$ cat config.mk
export PLATFORM = asap7
export DESIGN_NAME = if_fetch_unit
export DESIGN_NICKNAME = d
export VERILOG_FILES = /design/src/rtl/if_fetch_unit.sv
export SDC_FILE = /design/constraint.sdc
export NUM_CORES = 1
export LEC_CHECK = 0
export BUFFER_PORTS_ARGS = -buffer_cell BUFx2_ASAP7_75t_R
export CAP_MARGIN = 25
export CORE_MARGIN = 1.2
export CORE_UTILIZATION = 50
export CORNER = WC
export DETAILED_ROUTE_END_ITERATION = 8
export PLACE_DENSITY = 0.74
export SYNTH_ARGS = -nofsm -noshare
export SYNTH_HDL_FRONTEND = slang
export SYNTH_SLANG_ARGS = --single-unit
$ cat constraint.sdc
# times in ps, capacitances in fF
create_clock -name clk -period 695 [get_ports clk]
set_input_delay 139 -clock clk [delete_from_list [all_inputs] [get_ports clk]]
set_output_delay 139 -clock clk [all_outputs]
set_load 5 [all_outputs]
$ cat src/rtl/if_fetch_unit.sv
// Instruction-fetch stage: owns the fetch PC, keeps at most one imem request
// outstanding, and feeds the IF/ID register with bypass, skid buffer and redirect kill.
module if_fetch_unit #(
  parameter logic [31:0] RESET_PC  = 32'h0000_3000,
  parameter logic [31:0] NOP_INSTR = 32'h0000_0000
) (
  input  logic        clk,
  input  logic        rst_n,
  input  logic        stall_D,
  input  logic        redirect,
  input  logic [31:0] redirect_pc,
  output logic        imem_req,
  output logic [31:0] imem_addr,
  input  logic        imem_ack,
  input  logic [31:0] imem_rdata,
  output logic [31:0] instruction_F,
  output logic [31:0] PC,
  output logic        IF_ID_wr,
  output logic        IF_ID_flush
);

  typedef enum logic [1:0] {
    S_IDLE = 2'd0,
    S_WAIT = 2'd1,
    S_FULL = 2'd2,
    S_DROP = 2'd3
  } state_e;

  state_e      state_q, state_d;
  logic [31:0] fetch_pc_q, fetch_pc_d;
  logic [31:0] req_addr_q, req_addr_d;
  logic [31:0] buf_instr_q, buf_instr_d;
  logic [31:0] buf_pc_q, buf_pc_d;

  logic [31:0] redirect_tgt;
  logic [31:0] fetch_pc_inc;
  logic        bypass;
  logic        full_deliver;

  assign redirect_tgt = {redirect_pc[31:2], 2'b00};
  assign fetch_pc_inc = fetch_pc_q + 32'd4;

  always_comb begin
    state_d     = state_q;
    fetch_pc_d  = fetch_pc_q;
    req_addr_d  = req_addr_q;
    buf_instr_d = buf_instr_q;
    buf_pc_d    = buf_pc_q;
    case (state_q)
      S_IDLE: begin
        state_d    = S_WAIT;
        req_addr_d = fetch_pc_q;
        if (redirect) begin
          fetch_pc_d = redirect_tgt;
          req_addr_d = redirect_tgt;
        end
      end
      S_WAIT: begin
        if (redirect) begin
          fetch_pc_d = redirect_tgt;
          // Without an ack the killed request stays on the bus until it completes.
          if (imem_ack) begin
            req_addr_d = redirect_tgt;
          end else begin
            state_d = S_DROP;
          end
        end else if (imem_ack) begin
          fetch_pc_d = fetch_pc_inc;
          if (!stall_D) begin
            req_addr_d = fetch_pc_inc;
          end else begin
            buf_instr_d = imem_rdata;
            buf_pc_d    = fetch_pc_inc;
            state_d     = S_FULL;
          end
        end
      end
      S_FULL: begin
        if (redirect) begin
          fetch_pc_d = redirect_tgt;
          req_addr_d = redirect_tgt;
          state_d    = S_WAIT;
        end else if (!stall_D) begin
          req_addr_d = fetch_pc_q;
          state_d    = S_WAIT;
        end
      end
      S_DROP: begin
        if (redirect) begin
          fetch_pc_d = redirect_tgt;
        end
        if (imem_ack) begin
          req_addr_d = redirect ? redirect_tgt : fetch_pc_q;
          state_d    = S_WAIT;
        end
      end
      default: begin
        state_d = S_IDLE;
      end
    endcase
  end

  always_ff @(posedge clk) begin
    if (!rst_n) begin
      state_q     <= S_IDLE;
      fetch_pc_q  <= RESET_PC;
      req_addr_q  <= RESET_PC;
      buf_instr_q <= NOP_INSTR;
      buf_pc_q    <= RESET_PC + 32'd4;
    end else begin
      state_q     <= state_d;
      fetch_pc_q  <= fetch_pc_d;
      req_addr_q  <= req_addr_d;
      buf_instr_q <= buf_instr_d;
      buf_pc_q    <= buf_pc_d;
    end
  end

  // Response goes straight to IF/ID when ID can take it; otherwise it lands in the buffer.
  assign bypass       = (state_q == S_WAIT) && imem_ack && !redirect && !stall_D;
  assign full_deliver = (state_q == S_FULL) && !redirect && !stall_D;

  always_comb begin
    imem_req      = (state_q == S_WAIT) || (state_q == S_DROP);
    imem_addr     = req_addr_q;
    IF_ID_wr      = bypass || full_deliver;
    IF_ID_flush   = redirect || (!(bypass || full_deliver) && !stall_D);
    instruction_F = NOP_INSTR;
    PC            = fetch_pc_inc;
    if (bypass) begin
      instruction_F = imem_rdata;
    end else if (state_q == S_FULL) begin
      instruction_F = buf_instr_q;
      PC            = buf_pc_q;
    end
  end

endmodule

After elaboration in Yosys (flattened, before gate mapping)
Cells that the tools add are included.

Bits in registers: 130. Bits in latches: 0. Memory bits (writable): 0. ROM bits: 0. Memories kept: 0.

Add/subtract/negate cells: 1. Multiply operators: 0. Divide/modulo/power cells: 0. $lt $le $gt $ge: 0. Eq/ne operators: 10. Shift operators: 0. Muxes and demuxes: 24. Bitwise logic cells: 1. Reductions and logical operators: 17.

Operator list (count): $mux 32 (14); $pmux 32 s4 (1); $pmux 32 s2 (1); $add 32x3->32 const B (1); $ne 3x3->1 const B (5); $mux 2 (7); $pmux 2 s4 (1); $reduce_and 4->1 (2); $logic_and 1x1->1 (6); $reduce_and 5->1 (1); $eq 2x2->1 const B (2); $ne 2x2->1 const B (2); $logic_not 1->1 (3); $logic_or 1x1->1 (3); $reduce_or 3->1 (1); $eq 2x1->1 const B (1); $logic_not 2->1 (1); $not 1->1 (1).

Logic depth before layout (Yosys ltp)
Gate-level depths: netlist (run 1).

Depth after elaboration: 8. Gate-level depth with buffers: 10. Mapped depth without buffers: 6.

Least setup slack after synthesis (run 1)
No wires, ideal clock.

Kind: reg-to-output. Start point: reg fetch_pc_q[8]. End point: out PC[29]. Arrival time: 486.3 ps. Data required time: 556.0 ps. Path slack: 69.7 ps. Stages on the path, launching flop included: 9. Path buffers: 2. Cells stage by stage: DFFHQNx1 -> BUFx6f -> OR4x1 -> OR4x1 -> BUFx6f -> OR3x1 -> OR3x1 -> AOI21x1 -> AO21x1.

Cells in the longest elaborated chain, start to end: 3.

RTL lines: start, declared (line 30) `logic [31:0] fetch_pc_q, fetch_pc_d;`; start signal, assigned (line 112) `fetch_pc_q <= fetch_pc_d;`; $add 32x3->32 (*) (line 41) `assign fetch_pc_inc = fetch_pc_q + 32'd4;`; $mux 32 (line 132) `end else if (state_q == S_FULL) begin`; $mux 32 (*) (line 130) `if (bypass) begin`; end, declared (line 17) `output logic [31:0] PC,`.

Every way passes the cells marked *; elsewhere a longest branch is shown, timed or not.

Final worst setup path (run 1)
Start point: reg fetch_pc_q[6]. End point: out PC[24].

The elaborated chain is that of the path after synthesis.

==> run summary, run 1 <==
status = finished, violations left
failing checks = setup timing
vias per inst = 7.626
CTS buffer count = 17
simple-gate share of the synthesized area = 20.19%
setup ws final = -27.04 ps
Fillers = 1162
Synth Cell Area = 117.4 µm²
CTS clk-pin slew, worst paths = 23 ps
CP Class = reg2out
RSZ-0062 raised after global routing = yes
syn avg cell area = 0.1162 µm²
clock share of power = 41.8%
Rel. slew slack = 28.49%
clock sinks = 130
largest net degree at the start of global routing = 64
CTS max path bufs = 2
post-DR wirelength/cell = 2.297 µm
Min-Delay Path Class = in2reg
multi-input logic area = 59.98 µm²
Ports = 168
Gate Count Post-Synth = 1010
switch share = 27.27%
Inst Count DP = 1133
hold_ws = 56.76 ps
Via Count = 9228
internal power = 0.3718 mW
CTS tree = built
DP Worst Slack = 44.92 ps
Reg power frac = 37.7%
synth unique cells = 40
flip-flop and latch area = 37.94 µm²
commonest non-fill, non-tap cell in the layout = BUFx2
area grow syn2layout = 11.74%
Layout Cells excl Fill = 1210
Pleak = 1770 nW
DR DRC count = 0
share of layout cells above drive strength 1 = 46.81%
Async SR Flop Fraction = 0%
main combinational cell family by area after synthesis = compound AO/OA/AOI/OAI gates
drt first pass iters = 4
Pwr Total = 0.5137 mW
initial core utilization = 50.98%
startpoint types = register
ANT cells = 0
H-tree Lvls = 4
Worst-Skew Late Latency = 124 ps
maxcap violations = 0
first-pass GRT wire length = 4232 µm
syn nets = 1079
post-synthesis adder-cell area fraction = 0%
Yosys reg bits = 130
post-route ant nets = 0
Routability Congestion = 0.5753
CP required = 556 ps
crit end category = output port
number of DRC markers in iteration 0 = 270
final hold vios = 0
most frequent cells in the layout = BUFx2 (204), DFFHQNx1 (128), INVx1 (104), AO21x1 (78), OA211x2 (78)
core footprint = 230.2 µm²
critical-path maximum fanout = 7
XOR/XNOR Fraction of Synth Area = 2.870%
Worst Max-Slew Pin Slew = 228.8 ps
width of the die = 17.72 µm
Nets = 1154
Worst EP arrival = 583 ps
period utilization = 103.9%
num rows = 56
endpoints failing setup = 16
Slew Limit Fails = 0
global route total overflow = 0
Global Route Usage Sum = 10.29%
clock root cell = BUFx4
port bufs = 165
Routed WL = 2779 µm
Switch Pwr = 0.1401 mW
Tmin final = 722.0 ps
vias in the first global route = 7997
fmax = 1.385 GHz
hold buffer count at cts = 0
die height = 17.72 µm
power per cell area = 3917 nW/µm²
Top FF cell, synth = DFFHQNx1
Yosys warning count = 1
combinational share of power = 20.5%
Max rail drop VDD = 1505 µV
clk_skew = 8.546 ps
Compound-Gate Fraction of Synth Area = 27.88%
sequential element share of the synthesized area = 32.30%
total die area = 314.0 µm²
detailed placement HPWL = 1837 µm
-- synthesized netlist by cell type (20+ instances only) --
library cell | count | share of area [%]
OR3x1 | 39 | 2.9
AO32x1 | 33 | 3.3
DFFHQNx1 | 130 | 32
NAND2x1 | 61 | 4.5
AO21x1 | 79 | 5.9
INVx1 | 105 | 3.9
OA211x2 | 78 | 7.8
AND3x1 | 41 | 3.1
OA21x2 | 56 | 4.9
AND2x2 | 20 | 1.5
OR2x2 | 39 | 2.9
BUFx2 | 170 | 11
NOR2x1 | 39 | 2.9
-- path summary, 6_finish.rpt --
path | from | to | slack (ps) | cells past startpoint
worst max-delay path | fetch_pc_q[6] | PC[24] | -27 | 7
worst min-delay path | redirect_pc[5] | imem_addr[5] | 57 | 3
worst max register to register | state_q[0] | buf_pc_q[12] | 144 | 7
worst min register to register | imem_addr[16] | imem_addr[16] | 88 | 1
-- power by group through the flow --
stage / Sequential [mW] / Combinational [mW] / Clock [mW]
detailed placement: 0.201 / 0.0983 / 0
global placement: 0.200 / 0.0980 / 0
global route: 0.194 / 0.110 / 0.221
floorplan: 0.199 / 0.0843 / 0
finish: 0.194 / 0.105 / 0.214
CTS: 0.194 / 0.104 / 0.215
-- cell type report --
type / count / share of cell area (%)
multi-input combinational: 584 / 45.74
clock buffer: 26 / 4.336
inverter: 106 / 3.569
timing repair buffer: 246 / 14.52
tap: 112 / 2.490
clock inverter: 6 / 0.4225
sequential: 130 / 28.93
-- metal layers --
metal	part of all wire [%]	wire length, µm	track usage, %	vias to the layer above
M1	-	-	-	3501
M2	39	1087	25.47	4919
M3	45	1241	18.39	711
M4	13	361	3.815	97
M5	3.2	88	2.858	0
M6	0	0	0	0
M7	0	0	0	-
-- worst max-delay path: stages (launching register included) --
cell and delay, ps:
DFFHQNx1 94, OR4x1 75, OR4x1 71, BUFx6f 40, OR4x2 70, AOI22x1 34, AO21x1 37, BUFx3 35
-- registers in the layout, summed over array words and instances (netlist names) --
signal       count
buf_instr_q     32
buf_pc_q        32
fetch_pc_q      32
imem_addr       32
state_q          2
-- logic make-up after synthesis --
| group | count (synthesis) |
|---|---|
| AND/OR/NAND/NOR | 264 |
| buffers and inverters | 296 |
| flip-flops | 130 |
| AO/OA/AOI/OAI | 299 |
| XOR/XNOR | 21 |
-- per-stage QoR --
stage	utilization, %	cell area [µm²]	setup TNS, ps
after global routing	56.96	131.1	-559.3
after global placement	52.41	120.7	0
after floorplan	-	117.4	0
after detailed placement	52.41	120.7	0
final	56.96	131.1	-276.2
after CTS	56.58	130.3	-288.7
-- what timing repair did --
item | 4_1_cts | 5_1_grt
endpoints found under the setup margin | 53 | 22
resized for setup | 28 | 11
setup buffers | 36 | 9
pin swaps | 23 | 10
Power figures use the tool's default switching activity.
==> run 2, diff against run 1 <==
ABC_CLOCK_PERIOD_IN_PS = 695   (was not set)
CORE_UTILIZATION = 57   (was 50)
PLACE_DENSITY = 0.82   (was 0.74)
REMOVE_ABC_BUFFERS = 1   (was not set)
==> run 2 against run 1 <==
  * The run still ends with setup timing unresolved
  * Sequential share of layout area rose by 0.40 points
  * Cell count fell by 1.2%
  * Utilization rose by 7.7 points
  * Largest cell class unchanged
  * Highest routed layer unchanged
==> run summary, run 2 (synthesis gave the netlist of run 1 again) <==
CP Class = reg2out (unchanged)
CP max stage cell = DFFHQNx1 (unchanged)
setup ws final = -48.59 ps (was -27.04 ps)
clock sinks = 130 (unchanged)
Worst Max-Slew Pin Slew = 189.9 ps (was 228.8 ps)
clk_skew = 10.36 ps (was 8.546 ps)
CTS buffer count = 17 (unchanged)
WL M4 = 376 µm (was 361 µm)
Rel. slew slack = 40.67% (was 28.49%)
clock share of power = 36.7% (was 41.8%)
crit end category = output port (unchanged)
area grow syn2layout = 10.22% (was 11.74%)
post-DR wirelength/cell = 2.293 µm (was 2.297 µm)
clock root cell = BUFx4 (unchanged)
largest net degree at the start of global routing = 72 (was 64)
Routability Congestion = 0.5645 (was 0.5753)
DR DRC count = 0 (unchanged)
Layout Cells excl Fill = 1196 (was 1210)
vias in the first global route = 8307 (was 7997)
Worst Path Buf+Inv = 2 (unchanged)
CTS max path bufs = 2 (unchanged)
Worst EP arrival = 605 ps (was 583 ps)
Slew Limit Fails = 0 (unchanged)
num rows = 52 (was 56)
Via Count = 9169 (was 9228)
Min-Delay Path Class = in2reg (unchanged)
hold path cells = 3 (unchanged)
final hold vios = 0 (unchanged)
CTS clk-pin slew, worst paths = 23 ps (about the same)
vias per inst = 7.666 (was 7.626)
CP required = 556 ps (about the same)
Inst Count DP = 1127 (was 1133)
kind of cell adding the most delay to the critical path = simple AND/OR/NAND/NOR gates (unchanged)
dpl cell area = 120.6 µm² (was 120.7 µm²)
Pleak = 1732 nW (was 1770 nW)
combinational share of power = 22.2% (was 20.5%)
R2R Setup Slk = 163 ps (was 144 ps)
endpoints failing setup = 19 (was 16)
ANT cells = 0 (unchanged)
M3 Wirelength = 1272 µm (was 1241 µm)
crit-path cells = BUFx3 -> OR5x1 -> OR4x1 -> OR4x2 -> OA21x2 -> NAND2x1 -> OAI21x1 -> BUFx3 (was OR4x1 -> OR4x1 -> BUFx6f -> OR4x2 -> AOI22x1 -> AO21x1 -> BUFx3)
Worst-Skew Late Latency = 126 ps (was 124 ps)
Ports = 168 (unchanged)
maxcap violations = 0 (unchanged)
H-tree Lvls = 4 (unchanged)
Pwr Total = 0.4715 mW (was 0.5137 mW)
multi-input logic area = 60.06 µm² (was 59.98 µm²)
R2R Path Start = fetch_pc_q[5] (was state_q[0])
share of layout cells above drive strength 1 = 46.70% (was 46.81%)
Max rail drop VDD = 1511 µV (was 1505 µV)
core footprint = 200.2 µm² (was 230.2 µm²)
internal power = 0.3346 mW (was 0.3718 mW)
critical-path maximum fanout = 3 (was 7)
most frequent cells in the layout = BUFx2 (199), DFFHQNx1 (128), INVx1 (104), AO21x1 (79), OA211x2 (78) (was BUFx2 (204), DFFHQNx1 (128), INVx1 (104), AO21x1 (78), OA211x2 (78))
status = finished, violations left (unchanged)
RSZ-0062 raised after global routing = yes (unchanged)
Endpoint, Worst Hold = imem_addr[5] (unchanged)
power per cell area = 3645 nW/µm² (was 3917 nW/µm²)
commonest non-fill, non-tap cell in the layout = BUFx2 (unchanged)
port bufs = 165 (unchanged)
Switch Pwr = 0.1352 mW (was 0.1401 mW)
DP Worst Slack = 60.16 ps (was 44.92 ps)
startpoint types = register (unchanged)
width of the die = 16.75 µm (was 17.72 µm)
CTS tree = built (unchanged)
fmax = 1.345 GHz (was 1.385 GHz)
die height = 16.75 µm (was 17.72 µm)
Routed WL = 2743 µm (was 2779 µm)
WL M2 = 1018 µm (was 1087 µm)
total die area = 280.5 µm² (was 314.0 µm²)
Finished Cell Area = 129.4 µm² (was 131.1 µm²)
hold_ws = 56.69 ps (was 56.76 ps)
post-route ant nets = 0 (unchanged)
initial core utilization = 58.64% (was 50.98%)
first-pass GRT wire length = 4211 µm (was 4232 µm)
slowest stage delay, CP = 91 ps (was 94 ps)
failing checks = setup timing (unchanged)
DR top layer = M5 (unchanged)
detailed placement HPWL = 1788 µm (was 1837 µm)
global route total overflow = 0 (unchanged)
switch share = 28.67% (was 27.27%)
FF-to-FF End = fetch_pc_q[11] (was buf_pc_q[12])
flip-flop and latch area = 37.94 µm² (unchanged)
drt first pass iters = 4 (unchanged)
R2R cell count = 9 (was 7)
Fillers = 1064 (was 1162)
Reg power frac = 41.0% (was 37.7%)
number of DRC markers in iteration 0 = 256 (was 270)
Most common cell on crit path = BUFx3 (was OR4x1)
worst hold start = redirect_pc[5] (unchanged)
Global Route Usage Sum = 11.56% (was 10.29%)
period utilization = 107.0% (was 103.9%)
Tmin final = 743.6 ps (was 722.0 ps)
Nets = 1148 (was 1154)
run 2: cell types whose count changed in the layout (fill, tap and decap cells not counted), moves of 2 or more:
cell,previous run,this run
BUFx10,20,17
BUFx2,204,199
BUFx24,3,0
BUFx3,32,29
BUFx4f,1,7
BUFx6f,6,8
INVx3,3,5
INVx5,4,1
run 2: power groups by stage:
stage	registers (mW)	clock network [mW]	logic [mW]
final	0.194	0.173	0.105
after global placement	0.200	0	0.0978
after CTS	0.193	0.174	0.104
after global routing	0.194	0.180	0.109
after floorplan	0.202	0	0.0668
after detailed placement	0.200	0	0.0984
run 2: cell type report:
class	count	share of cell area [%]
repair buffers	240	14.48
clock inverters	6	0.3945
clock buffers	26	3.415
multi-input cells	584	46.42
well taps	104	2.344
flip-flops and latches	130	29.33
inverters	106	3.618
run 2: metal layers:
metal	global-route usage (%)	up-vias
M1	-	3489
M2	28.20	4854
M3	22.08	740
M4	3.548	86
M5	2.644	0
M6	0	0
M7	0	-
run 2: timing repair:
item,in CTS,in global routing
cloned,0,0
pin swaps,24,10
gates resized for setup,36,13
endpoints found under the setup margin,54,56
hold endpoints to repair,0,0
hold buffers,0,0
setup buffers,34,3
run 2: worst max-delay path by stage:
stage / from / end / slack [ps] / depth (start not counted)
2_1_floorplan: state_q[1] / imem_addr[15] / -289 / 6
3_3_place_gp: fetch_pc_q[6] / PC[17] / 63 / 8
3_5_place_dp: fetch_pc_q[6] / PC[17] / 60 / 8
4_1_cts: fetch_pc_q[5] / PC[17] / -42 / 8
5_1_grt: fetch_pc_q[5] / PC[17] / -66 / 8
6_report: fetch_pc_q[5] / PC[17] / -49 / 8
run 2: worst min-delay path, delay by kind of cell:
family | cells | cell delay [ps]
buffers and inverters | 1 | 25
AO/OA/AOI/OAI | 2 | 38
run 2: per-stage QoR:
step | setup TNS (ps) | utilization (%)
floorplan | -27394 | -
global placement | 0 | 60.25
detailed placement | 0 | 60.25
CTS | -321.1 | 64.36
global route | -732.9 | 64.63
finish | -423.3 | 64.63
